**src/rtl/mem_arbiter_if.sv**
```systemverilog
// mem_arbiter_if: requester and RAM-side signals of the unified memory port arbiter
interface mem_arbiter_if #(
  parameter int DATA_W = 32
);
  logic              iREN;
  logic [DATA_W-1:0] iaddr;
  logic              iwait;
  logic [DATA_W-1:0] iload;
  logic              dREN;
  logic              dWEN;
  logic [DATA_W-1:0] daddr;
  logic [DATA_W-1:0] dstore;
  logic              dwait;
  logic [DATA_W-1:0] dload;
  logic [DATA_W-1:0] ramaddr;
  logic [DATA_W-1:0] ramstore;
  logic              ramREN;
  logic              ramWEN;
  logic [DATA_W-1:0] ramload;
  logic              ramready;
  logic              arb_err;
  modport slave (
    input  iREN, iaddr, dREN, dWEN, daddr, dstore, ramload, ramready,
    output iwait, iload, dwait, dload, ramaddr, ramstore, ramREN, ramWEN, arb_err
  );
  modport master (
    output iREN, iaddr, dREN, dWEN, daddr, dstore, ramload, ramready,
    input  iwait, iload, dwait, dload, ramaddr, ramstore, ramREN, ramWEN, arb_err
  );
endinterface

```
**src/rtl/mem_arbiter.sv**
```systemverilog
// mem_arbiter: shares one RAM port between fetch and data with data priority, fetch anti-starvation and a watchdog
module mem_arbiter #(
  parameter int STREAK_MAX = 4,
  parameter int TIMEOUT    = 64,
  parameter int DATA_W     = 32
) (
  input  logic          CLK,
  input  logic          nRST,
  mem_arbiter_if.slave  bus
);
  typedef enum logic [1:0] {IDLE, IACC, DACC} state_t;
  state_t            r_state, w_next;
  logic [3:0]        r_streak;
  logic [7:0]        r_wd;
  logic              r_err;
  logic              r_wr;
  logic [DATA_W-1:0] r_addr;
  logic [DATA_W-1:0] r_store;
  logic              w_busy;
  logic              w_tmo;
  logic              w_done;
  logic              w_dreq;
  logic              w_force;
  logic              w_grant;
  logic [DATA_W-1:0] w_load;
  assign w_busy  = r_state != IDLE;
  assign w_tmo   = w_busy && !bus.ramready && r_wd == 8'(TIMEOUT - 1);
  assign w_done  = w_busy && (bus.ramready || w_tmo);
  assign w_dreq  = bus.dREN || bus.dWEN;
  assign w_force = bus.iREN && r_streak == 4'(STREAK_MAX);
  assign w_grant = r_state == IDLE && w_next != IDLE;
  assign w_load  = (bus.ramready && !r_wr) ? bus.ramload : '0;
  assign bus.ramREN   = w_busy && !r_wr;
  assign bus.ramWEN   = w_busy && r_wr;
  assign bus.ramaddr  = w_busy ? r_addr : '0;
  assign bus.ramstore = w_busy ? r_store : '0;
  assign bus.iwait    = !(r_state == IACC && w_done);
  assign bus.dwait    = !(r_state == DACC && w_done);
  assign bus.iload    = (r_state == IACC && w_done) ? w_load : '0;
  assign bus.dload    = (r_state == DACC && w_done) ? w_load : '0;
  assign bus.arb_err  = r_err || w_tmo;
  // next state: data first unless fetch has waited through a full streak; any completion or timeout returns to IDLE
  always_comb begin
    w_next = r_state;
    if (r_state == IDLE)
      w_next = (w_dreq && !w_force) ? DACC : bus.iREN ? IACC : IDLE;
    else if (w_done)
      w_next = IDLE;
  end
  // state register and grant-time capture of address, write data and operation
  always_ff @(posedge CLK) begin
    if (!nRST) begin
      r_state <= IDLE;
      r_addr  <= '0;
      r_store <= '0;
      r_wr    <= 1'b0;
    end else begin
      r_state <= w_next;
      if (w_grant) begin
        r_addr  <= w_next == DACC ? bus.daddr : bus.iaddr;
        r_store <= w_next == DACC ? bus.dstore : '0;
        r_wr    <= w_next == DACC && bus.dWEN;
      end
    end
  end
  // watchdog counts stalled access cycles; the error flag sticks until reset
  always_ff @(posedge CLK) begin
    if (!nRST) begin
      r_wd  <= '0;
      r_err <= 1'b0;
    end else begin
      r_wd <= (w_busy && !w_done) ? r_wd + 8'd1 : '0;
      if (w_tmo) r_err <= 1'b1;
    end
  end
  // streak counts data grants completed while fetch waits; a fetch completion clears it
  always_ff @(posedge CLK) begin
    if (!nRST)
      r_streak <= '0;
    else if (r_state == DACC && w_done)
      r_streak <= !bus.iREN ? '0 : r_streak == 4'(STREAK_MAX) ? r_streak : r_streak + 4'd1;
    else if (r_state == IACC && w_done)
      r_streak <= '0;
  end
endmodule

```
**src/flat_wrapper.sv**
```systemverilog
// flat-port wrapper written by rule: the top's interface ports become plain ports
module mem_arbiter_flat 
#(
  parameter int STREAK_MAX = 4,
  parameter int TIMEOUT    = 64,
  parameter int DATA_W     = 32
)
  (CLK, nRST, bus_iREN, bus_iaddr, bus_dREN, bus_dWEN, bus_daddr, bus_dstore, bus_ramload, bus_ramready, bus_iwait, bus_iload, bus_dwait, bus_dload, bus_ramaddr, bus_ramstore, bus_ramREN, bus_ramWEN, bus_arb_err);
  mem_arbiter_if #(.DATA_W(DATA_W)) bus_i ();
  input  logic CLK;
  input  logic nRST;
  input wire logic [$bits(bus_i.iREN)-1:0] bus_iREN;
  input wire logic [$bits(bus_i.iaddr)-1:0] bus_iaddr;
  input wire logic [$bits(bus_i.dREN)-1:0] bus_dREN;
  input wire logic [$bits(bus_i.dWEN)-1:0] bus_dWEN;
  input wire logic [$bits(bus_i.daddr)-1:0] bus_daddr;
  input wire logic [$bits(bus_i.dstore)-1:0] bus_dstore;
  input wire logic [$bits(bus_i.ramload)-1:0] bus_ramload;
  input wire logic [$bits(bus_i.ramready)-1:0] bus_ramready;
  output wire logic [$bits(bus_i.iwait)-1:0] bus_iwait;
  output wire logic [$bits(bus_i.iload)-1:0] bus_iload;
  output wire logic [$bits(bus_i.dwait)-1:0] bus_dwait;
  output wire logic [$bits(bus_i.dload)-1:0] bus_dload;
  output wire logic [$bits(bus_i.ramaddr)-1:0] bus_ramaddr;
  output wire logic [$bits(bus_i.ramstore)-1:0] bus_ramstore;
  output wire logic [$bits(bus_i.ramREN)-1:0] bus_ramREN;
  output wire logic [$bits(bus_i.ramWEN)-1:0] bus_ramWEN;
  output wire logic [$bits(bus_i.arb_err)-1:0] bus_arb_err;
  assign bus_i.iREN = bus_iREN;
  assign bus_i.iaddr = bus_iaddr;
  assign bus_i.dREN = bus_dREN;
  assign bus_i.dWEN = bus_dWEN;
  assign bus_i.daddr = bus_daddr;
  assign bus_i.dstore = bus_dstore;
  assign bus_i.ramload = bus_ramload;
  assign bus_i.ramready = bus_ramready;
  assign bus_iwait = bus_i.iwait;
  assign bus_iload = bus_i.iload;
  assign bus_dwait = bus_i.dwait;
  assign bus_dload = bus_i.dload;
  assign bus_ramaddr = bus_i.ramaddr;
  assign bus_ramstore = bus_i.ramstore;
  assign bus_ramREN = bus_i.ramREN;
  assign bus_ramWEN = bus_i.ramWEN;
  assign bus_arb_err = bus_i.arb_err;
  mem_arbiter #(.STREAK_MAX(STREAK_MAX), .TIMEOUT(TIMEOUT), .DATA_W(DATA_W)) u_core (.CLK(CLK), .nRST(nRST), .bus(bus_i));
endmodule
```
**config.mk**
```make
export PLATFORM = asap7
export DESIGN_NAME = mem_arbiter_flat
export DESIGN_NICKNAME = d
export VERILOG_FILES = /design/src/rtl/mem_arbiter_if.sv /design/src/rtl/mem_arbiter.sv /design/src/flat_wrapper.sv
export SDC_FILE = /design/constraint.sdc
export NUM_CORES = 1
export LEC_CHECK = 0
export BUFFER_PORTS_ARGS = -buffer_cell BUFx2_ASAP7_75t_R
export CORE_MARGIN = 1
export CORE_UTILIZATION = 40
export CORNER = BC
export DETAILED_ROUTE_END_ITERATION = 10
export GPL_ROUTABILITY_DRIVEN = 0
export GPL_TIMING_DRIVEN = 0
export PLACE_DENSITY = 0.72
export SYNTH_ARGS = -nofsm -noshare
export SYNTH_HDL_FRONTEND = slang
export SYNTH_SLANG_ARGS = --single-unit
```
**constraint.sdc**
```tcl
# times in ps, capacitances in fF
create_clock -name CLK -period 500 [get_ports CLK]
set_input_delay 0 -clock CLK [delete_from_list [all_inputs] [get_ports CLK]]
set_output_delay 0 -clock CLK [all_outputs]
set_load 0.5 [all_outputs]
```
==> results.json, run 1 <==
{
  "dieArea_um2": 227,
  "dp_hpwl_um": 1580,
  "seqPwrFrac": 0.384,
  "synthesis.nets": 707,
  "yosys_warnings": 1,
  "grt_max_degree": 14,
  "critical_path.cell_chain": "OR5x1, OR5x2, NAND2x2, AND2x4, BUFx6f, AND3x2, BUFx2",
  "vias": 7577,
  "cts_hold_buf": 191,
  "area_delta_synth_final_pct": 60.7,
  "cts_tree": "built",
  "rows": 48,
  "synthFlopType": "DFFHQNx1",
  "critPathBufInv": 2,
  "drv_cap": 0,
  "end_kind": "primary output",
  "drc": 0,
  "tightest_slew_ps": 47.3,
  "swShare": 0.282,
  "synth_cell_types": 29,
  "cp_data_required_time_ps": 500,
  "setup-tns-final_ps": 0,
  "fp.dieW_um": 15.1,
  "syn_inst": 573,
  "status": "completed",
  "clkTransAtPathRegs_ps": 20,
  "synthesis.area_um2": 68.1,
  "avgSynthCellArea_um2": 0.119,
  "pwr-share-comb": 0.309,
  "detail_route.first_pass.iterations": 4,
  "synthTopCellsByArea": "DFFHQNx1, NOR2x1, AND4x1",
  "p_leak_nw": 70.1,
  "power.density_nw_per_um2": 6870,
  "max_freq_mhz": 3530,
  "ios": 267,
  "coreArea_um2": 169,
  "crit_family": "simple AND/OR/NAND/NOR gates",
  "yosysSeqAreaShare": 0.342,
  "min_path_type": "in -> reg",
  "worstSetupPathType": "reg -> out",
  "whs_ps": 1.46,
  "vias_per_cell": 6.44,
  "cp_slowest_stage_delay_ps": 50,
  "p_clk_frac": 0.307,
  "drt_iter0_drc": 168,
  "slew_viol_final": 0,
  "hold_viol_final": 0,
  "finalCriticalPeriod_ps": 283,
  "avgRoutedWirePerCell_um": 1.93,
  "io_buffer_count": 266,
  "overflow": 0,
  "clk_path_buf_depth": 2,
  "irDropWorstVdd_mv": 2.58,
  "clkLatencyLatePin_ps": 48,
  "yosys.area.top_type": "DFFHQNx1",
  "cts_root_buf": "BUFx4",
  "cts_buffers": 9,
  "synth_top_area_share": 0.342,
  "arrival_ps": 283,
  "slowest_stage": "OR5x2",
  "cts_setup_buffers": 0,
  "setup.worst_path.start_class": "flip-flop",
  "async_flop_share": 0,
  "die_height_um": 15.1,
  "cts_htree_levels": 3,
  "final-setup-viol-count": 0,
  "ant_nets": 0,
  "clock_sinks": 80,
  "track_usage": 0.113,
  "period_share": 0.567,
  "grt_pass1_wl_um": 3350,
  "rsz0062_at_grt": "false",
  "ys_ff_latch": 80,
  "crit_path_max_fanout": 10,
  "internal_power_mw": 0.541,
  "num-nets-final": 1210,
  "p_switching_mw": 0.212,
  "n_antenna_cell": 0,
  "postCtsResizedCells": 0,
  "slew_headroom": 0.852,
  "power_mw": 0.753,
  "layout-drive-gt1-share": 0.635,
  "finalClockSkew_ps": 3.13,
  "first_global_vias": 7108,
  "finalWirelength_um": 2280,
  "start_util": 0.404
}
[metal layers]
metal / share of wire / track usage / wire, um
M7: 0 / 0 / 0
M3: 0.47 / 0.233 / 1080
M5: 0.065 / 0.0505 / 149
M6: 0 / 0 / 0
M4: 0.13 / 0.0392 / 301
M2: 0.33 / 0.230 / 743
[placed cells by master, fill, tap and decap left out, types with 2 or more instances in the layout]
cell / synthesis / layout
AOI21x1: 2 / 2
NOR2x1: 100 / 100
AND2x2: 46 / 46
OR5x1: 2 / 2
NAND2x1: 8 / 8
XOR2x2: 2 / 2
DFFHQNx1: 80 / 80
BUFx24: 0 / 3
AND3x1: 14 / 14
INVx1: 43 / 43
AND3x2: 58 / 58
OAI21x1: 2 / 2
BUFx6f: 6 / 6
OA21x2: 3 / 3
BUFx4: 0 / 9
AND2x4: 2 / 2
BUFx2: 52 / 546
OR2x4: 2 / 2
AO32x1: 38 / 38
OR3x1: 37 / 37
AND4x1: 66 / 66
[flip-flops by register name, indices dropped and copies added, names as in the netlist]
signal / count
u_core.r_addr: 32
u_core.r_store: 32
u_core.r_wd: 8
u_core.r_streak: 4
u_core.r_state: 2
u_core.r_err: 1
u_core.r_wr: 1
[synthesized netlist by cell type (6+ instances only)]
cell type	n
NOR2x1	100
DFFHQNx1	80
AND4x1	66
AND3x2	58
BUFx2	52
AND2x2	46
INVx1	43
AO32x1	38
OR3x1	37
AND3x1	14
NAND2x1	8
BUFx6f	6
[power groups by stage]
stage	combinational, mW	clock (mW)	sequential (mW)
after detailed placement	0.178	0	0.298
final	0.232	0.231	0.289
after floorplan	0.122	0	0.297
after global placement	0.178	0	0.298
after CTS	0.222	0.233	0.289
after global routing	0.240	0.240	0.290
[worst register-to-register path, stage delays in order, from the launching register on]
cell	delay, ps
DFFHQNx1	52
INVx1	15
OR5x1	35
BUFx2	25
AOI22x1	24
BUFx2	30
AND4x1	26
OR3x1	14
BUFx2	13
[layout make-up]
cell class / count / area [um2]
clock inverters: 1 / 0.0729
plain buffers: 58 / 4.67
fillers: 854 / 59.2
clock buffers: 15 / 2.61
inverters: 43 / 1.88
multi-input cells: 392 / 38.3
well taps: 96 / 2.80
repair buffers: 492 / 35.9
flip-flops and latches: 80 / 23.3
[through the flow]
stage          worst slack (ps)   util  cell area [um2]  cells
2_1_floorplan               290      -             68.1    573
3_3_place_gp                270  0.536             90.3    935
3_5_place_dp                270  0.536             90.3    935
4_1_cts                     217  0.634              107   1142
5_1_grt                     205  0.649              109   1177
6_report                    217  0.649              109   1177
[path summary, 6_finish.rpt]
kind                                    startpoint                 end  slack, ps  cells past startpoint
worst max-delay path                u_core.r_wd[0]       bus_iload[13]        217                      7
worst max register to register  u_core.r_streak[0]   u_core.r_addr[11]        259                      8
worst min-delay path                bus_dstore[30]  u_core.r_store[30]          1                      5
worst min register to register      u_core.r_wd[4]      u_core.r_wd[4]         45                      2
[cells by family after synthesis]
logic type	count (synthesis)	share of synthesized area
simple gates	341	0.471
buf+inv	101	0.0961
flops	80	0.342
compound gates	49	0.0856
xor+xnor	2	0.00471
No activity file was read; power rests on OpenSTA's default activity.
==> run 2, diff against run 1 <==
--- a/config.mk
+++ b/config.mk
@@ -12,7 +12,7 @@
 export DETAILED_ROUTE_END_ITERATION = 10
 export GPL_ROUTABILITY_DRIVEN = 0
 export GPL_TIMING_DRIVEN = 0
-export PLACE_DENSITY = 0.72
+export PLACE_DENSITY = 0.75
 export SYNTH_ARGS = -nofsm -noshare
 export SYNTH_HDL_FRONTEND = slang
 export SYNTH_SLANG_ARGS = --single-unit
==> constraint.sdc (replaced) <==
# times in ps, capacitances in fF
create_clock -name CLK -period 230 [get_ports CLK]
set_input_delay 0 -clock CLK [delete_from_list [all_inputs] [get_ports CLK]]
set_output_delay 0 -clock CLK [all_outputs]
set_load 0.5 [all_outputs]
==> run 2 against run 1 <==
Against the previous run:
- the flow now finishes with violations (setup timing)
- clock skew decreased by 0.19 ps
- register-to-register slack got worse by 260 ps
- global-route usage grew 0.55 points
- die area is the same
- cell count grew 0.51%
- worst hold slack got worse by 0.16 ps
- sequential power grew 120%
- critical path depth did not move
- worst setup slack lost 240 ps
- clock-buffer cell count fell by 4
- power is 92% higher
- non-clock buffer count increased by 6
- critical path type unchanged
- critical endpoint is now bus_dload[21]
- largest power group unchanged
==> results.json, run 2 (synthesis gave the netlist of run 1 again) <==
{
  "status": "complete, but fails checks",
  "violations": "setup timing",
  "clock_sinks": 80,
  "num-fill-cells": 808,
  "dpl_cell_area_um2": 90.3,
  "finalWirelength_um": 2380,
  "io_buffer_count": 266,
  "clkTransAtPathRegs_ps": 20,
  "drv_cap": 0,
  "busiest_layer": "M3",
  "avgRoutedWirePerCell_um": 2.01,
  "drt_iter0_drc": 198,
  "fp.dieW_um": 15.1,
  "cts_htree_levels": 3,
  "arrival_ps": 257,
  "grt_max_degree": 14,
  "cp_data_required_time_ps": 230,
  "track_usage": 0.119,
  "grt.m3_usage": 0.248,
  "p_leak_nw": 72.4,
  "ios": 267,
  "n_antenna_cell": 0,
  "clk_path_buf_depth": 2,
  "reg_top3": "u_core.r_addr (32), u_core.r_store (32), u_core.r_wd (8)",
  "rows": 48,
  "layout_commonest_cell": "BUFx2",
  "cts_tree": "built",
  "cts_buffers": 9,
  "cp_slowest_stage_delay_ps": 45,
  "vias": 7870,
  "clkLatencyLatePin_ps": 48,
  "num-nets-final": 1216,
  "first_global_vias": 7313,
  "setup.worst_path.start_class": "flip-flop",
  "final-setup-viol-count": 66,
  "coreArea_um2": 169,
  "worstSetupPathType": "reg -> out",
  "whs_ps": 1.30,
  "worst_slack_ps": -27.0,
  "dp_hpwl_um": 1560,
  "setup-tns-final_ps": -1550,
  "tightest_slew_ps": 50.1,
  "vias_per_cell": 6.65,
  "stdcell_area_um2": 110,
  "most-common-layout-cells": "BUFx2, NOR2x1, BUFx3",
  "rsz0062_at_grt": "true",
  "power.density_nw_per_um2": 13100,
  "min_path_type": "in -> reg",
  "drc": 0,
  "grtUsagem2": 0.238,
  "irDropWorstVdd_mv": 4.05,
  "detail_route.first_pass.iterations": 4,
  "layout-drive-gt1-share": 0.638,
  "max_freq_mhz": 3890,
  "stdcell_count": 1183,
  "multi_input_area_um2": 38.3,
  "end_kind": "primary output",
  "critical_path.cell_chain": "OR5x1, OR5x2, NAND2x2, AND2x4, BUFx6f, AND3x2, BUFx3",
  "period_share": 1.12,
  "dieArea_um2": 227,
  "slew_viol_final": 0,
  "area_delta_synth_final_pct": 61.6,
  "overflow": 0,
  "finalClockSkew_ps": 2.93,
  "finalCriticalPeriod_ps": 257,
  "slowest_stage": "DFFHQNx1",
  "seqCellArea_um2": 23.3,
  "cts_root_buf": "BUFx4",
  "start_util": 0.404,
  "hold_viol_final": 0,
  "slew_headroom": 0.843,
  "die_height_um": 15.1,
  "ant_nets": 0,
  "dpl.cell_count": 935,
  "global_route.usage.m4": 0.0416,
  "grt_pass1_wl_um": 3520,
  "crit_path_max_fanout": 10
}
[run 2: cell count changes in the layout (fill, tap and decap cells not counted)]
| cell | delta |
|---|---|
| BUFx12 | -1 |
| BUFx2 | -79 |
| BUFx24 | -3 |
| BUFx3 | +82 |
| BUFx6f | +3 |
| DFFHQNx1 | -1 |
| DFFHQNx2 | +1 |
| INVx3 | +3 |
| INVx5 | +1 |
[run 2: what timing repair did]
action                                 in CTS  in global routing
endpoints found under the hold margin      71                 21
setup endpoints to repair                 106                113
gates cloned                                0                  1
setup buffers                               8                  4
pin swaps                                  10                  9
hold buffers                              193                 28
resized for setup                          64                 14
[run 2: stage by stage]
stage	power (mW)	util	worst slack, ps
final	1.44	0.653	-27.0
after global routing	1.48	0.653	-35.1
after CTS	1.41	0.637	-25.3
after detailed placement	1.03	0.536	0.540
after global placement	1.03	0.536	1.46
after floorplan	0.911	-	19.9
[run 2: layout make-up]
| class | instances | area share |
|---|---|---|
| flip-flops and latches | 80 | 0.212 |
| clock inverters | 5 | 0.00357 |
| inverters | 43 | 0.0171 |
| well taps | 96 | 0.0254 |
| multi-input cells | 392 | 0.347 |
| plain buffers | 57 | 0.0446 |
| clock buffers | 11 | 0.00966 |
| repair buffers | 499 | 0.340 |
[run 2: worst max-delay path: cells and delay by family (launching register included)]
| family | cells | cell delay (ps) |
|---|---|---|
| simple gates | 5 | 130 |
| buf+inv | 2 | 29 |
| flops | 1 | 45 |
[run 2: report_power, final]
group / switching (mW) / leakage [nW] / internal [mW] / total [mW]
clock network: 0.196 / 1.05 / 0.117 / 0.313
registers: 0.0383 / 13.0 / 0.590 / 0.628
logic: 0.230 / 58.4 / 0.271 / 0.502
total: 0.465 / 72.4 / 0.979 / 1.44
[run 2: path summary, 6_finish.rpt]
| path | end | start | cells past startpoint | slack, ps |
|---|---|---|---|---|
| worst min register to register | u_core.r_wd[2] | u_core.r_wd[2] | 2 | 48 |
| worst min-delay path | u_core.r_addr[16] | bus_daddr[16] | 5 | 1 |
| worst max-delay path | bus_dload[21] | u_core.r_wd[2] | 7 | -27 |
| worst max register to register | u_core.r_addr[12] | u_core.r_wd[2] | 8 | 3 |
[run 2: routing by layer]
metal  part of all wire  wire [um]  vias to the layer above
M7                    0          0                        -
M6                    0          0                        0
M5                0.067        160                        0
M4                 0.13        318                      191
M3                 0.49       1150                      718
M2                 0.31        743                     3938
M1                    -          -                     3023
==> run 3, diff against run 2 <==
--- a/config.mk
+++ b/config.mk
@@ -12,7 +12,8 @@
 export DETAILED_ROUTE_END_ITERATION = 10
 export GPL_ROUTABILITY_DRIVEN = 0
 export GPL_TIMING_DRIVEN = 0
-export PLACE_DENSITY = 0.75
+export PLACE_DENSITY = 0.72
+export SKIP_CTS_REPAIR_TIMING = 1
 export SYNTH_ARGS = -nofsm -noshare
 export SYNTH_HDL_FRONTEND = slang
 export SYNTH_SLANG_ARGS = --single-unit
==> constraint.sdc (replaced) <==
# times in ps, capacitances in fF
create_clock -name CLK -period 330 [get_ports CLK]
set_input_delay 0 -clock CLK [delete_from_list [all_inputs] [get_ports CLK]]
set_output_delay 0 -clock CLK [all_outputs]
set_load 0.5 [all_outputs]
==> run 3 against run 2 <==
Against the previous run:
- the run ends with hold timing unresolved
- clock power is 12% higher
- clock skew grew 0.28 ps
- worst hold slack got worse by 21 ps
- flip-flop and latch count unchanged
==> results.json, run 3 (synthesis gave the netlist of run 1 again) <==
{
  "whs_ps": -19.4,
  "clkTransAtPathRegs_ps": 18,
  "drv_cap": 0,
  "detail_route.first_pass.iterations": 3,
  "area_delta_synth_final_pct": 57.0,
  "vias": 7319,
  "worstReg2RegStart": "u_core.r_streak[0]",
  "max_freq_mhz": 3540,
  "overflow": 0,
  "setup.worst_path.start_class": "flip-flop",
  "pre_cts_ws_ps": 100,
  "worst_slack_ps": 47.6,
  "dp_hpwl_um": 1580,
  "hold_end": "u_core.r_addr[31]",
  "violations": "hold timing",
  "status": "complete, but fails checks",
  "die_height_um": 15.1,
  "num-fill-cells": 876,
  "coreArea_um2": 169,
  "rrSetupSlack_ps": 79,
  "period_share": 0.856,
  "n_antenna_cell": 0,
  "timing.rr.end": "u_core.r_addr[19]",
  "cts_buffers": 9,
  "slew_headroom": 0.856,
  "grt_max_degree": 14,
  "clock_sinks": 80,
  "finalWirelength_um": 2180,
  "min_path_type": "in -> reg",
  "crit_path_max_fanout": 10,
  "p_leak_nw": 68.8,
  "dpl_cell_area_um2": 90.3,
  "holdCritStartpoint": "bus_iaddr[31]",
  "first_global_vias": 5990,
  "rows": 48,
  "grt_pass1_wl_um": 2960,
  "reg_top3": "u_core.r_addr (32), u_core.r_store (32), u_core.r_wd (8)",
  "clkLatencyLatePin_ps": 48,
  "ant_nets": 0,
  "ios": 267,
  "start_util": 0.404,
  "num-nets-final": 1176,
  "layout-drive-gt1-share": 0.623,
  "most-common-layout-cells": "BUFx2, NOR2x1, DFFHQNx1",
  "arrival_ps": 282,
  "cp_slowest_stage_delay_ps": 50,
  "end_kind": "primary output",
  "track_usage": 0.101,
  "drt_iter0_drc": 144,
  "rr_worst_depth": 9,
  "drc": 0,
  "final-setup-viol-count": 0,
  "power.density_nw_per_um2": 10600,
  "slowest_stage": "OR5x2",
  "setup-tns-final_ps": 0,
  "vias_per_cell": 6.40,
  "clk_path_buf_depth": 2,
  "worstSetupPathType": "reg -> out",
  "slew_viol_final": 0,
  "layout_commonest_cell": "BUFx2",
  "holdPathStages": 3,
  "cp_data_required_time_ps": 330,
  "hold_viol_final": 33,
  "irDropWorstVdd_mv": 3.91,
  "fp.dieW_um": 15.1,
  "avgRoutedWirePerCell_um": 1.91,
  "cts_htree_levels": 3,
  "finalCriticalPeriod_ps": 282,
  "cts_root_buf": "BUFx4",
  "tightest_slew_ps": 46.0,
  "cts_tree": "built",
  "critical_path.cell_chain": "OR5x1, OR5x2, NAND2x2, AND2x4, BUFx6f, AND3x2, BUFx2",
  "rsz0062_at_grt": "false",
  "finalClockSkew_ps": 3.21,
  "stdcell_area_um2": 107,
  "dieArea_um2": 227,
  "final_core_util": 0.635,
  "io_buffer_count": 266
}
## run 3: report_power, final
group / leakage (nW) / internal (mW) / switching, mW / total (mW)
registers: 13.0 / 0.411 / 0.0264 / 0.438
clock network: 2.42 / 0.215 / 0.136 / 0.351
logic: 53.3 / 0.187 / 0.155 / 0.342
total: 68.8 / 0.813 / 0.317 / 1.13
## run 3: critical path: cells and delay by family, from the launching register on
family | cells | cell delay [ps]
and+or+nand+nor | 5 | 152
DFF | 1 | 50
buffers and inverters | 2 | 30
## run 3: worst max path at each step
stage | from | end | cells after the start
6_report | u_core.r_wd[0] | bus_iload[13] | 7
5_1_grt | u_core.r_wd[0] | bus_iload[13] | 7
4_1_cts | u_core.r_wd[0] | bus_iload[13] | 7
3_5_place_dp | u_core.r_wd[0] | bus_iload[13] | 7
3_3_place_gp | u_core.r_wd[0] | bus_iload[13] | 7
2_1_floorplan | u_core.r_wd[0] | u_core.r_streak[1] | 5
## run 3: through the flow
| step | total power, mW | hold WS (ps) | cells |
|---|---|---|---|
| after global placement | 0.720 | 28.6 | 935 |
| final | 1.13 | -19.4 | 1143 |
| after CTS | 1.06 | -24.7 | 951 |
| after global routing | 1.16 | -21.5 | 1143 |
| after floorplan | 0.635 | 8.08 | 573 |
| after detailed placement | 0.720 | 28.8 | 935 |
## run 3: cell type report
type | count | area [um2] | area share
clock buffers | 15 | 2.61 | 0.0244
plain buffers | 58 | 4.67 | 0.0436
clock inverters | 1 | 0.0729 | 0.000681
multi-input cells | 392 | 38.3 | 0.358
flip-flops and latches | 80 | 23.3 | 0.218
repair buffers | 458 | 33.4 | 0.312
well taps | 96 | 2.80 | 0.0262
inverters | 43 | 1.88 | 0.0176
## run 3: routing by layer
metal  GRT usage  wire length [um]  vias to the layer above
M1             -                 -                     2943
M2         0.219               723                     3651
M5        0.0572               145                        0
M3         0.184              1020                      568
M6             0                 0                        0
M4        0.0395               289                      157
M7             0                 0                        -
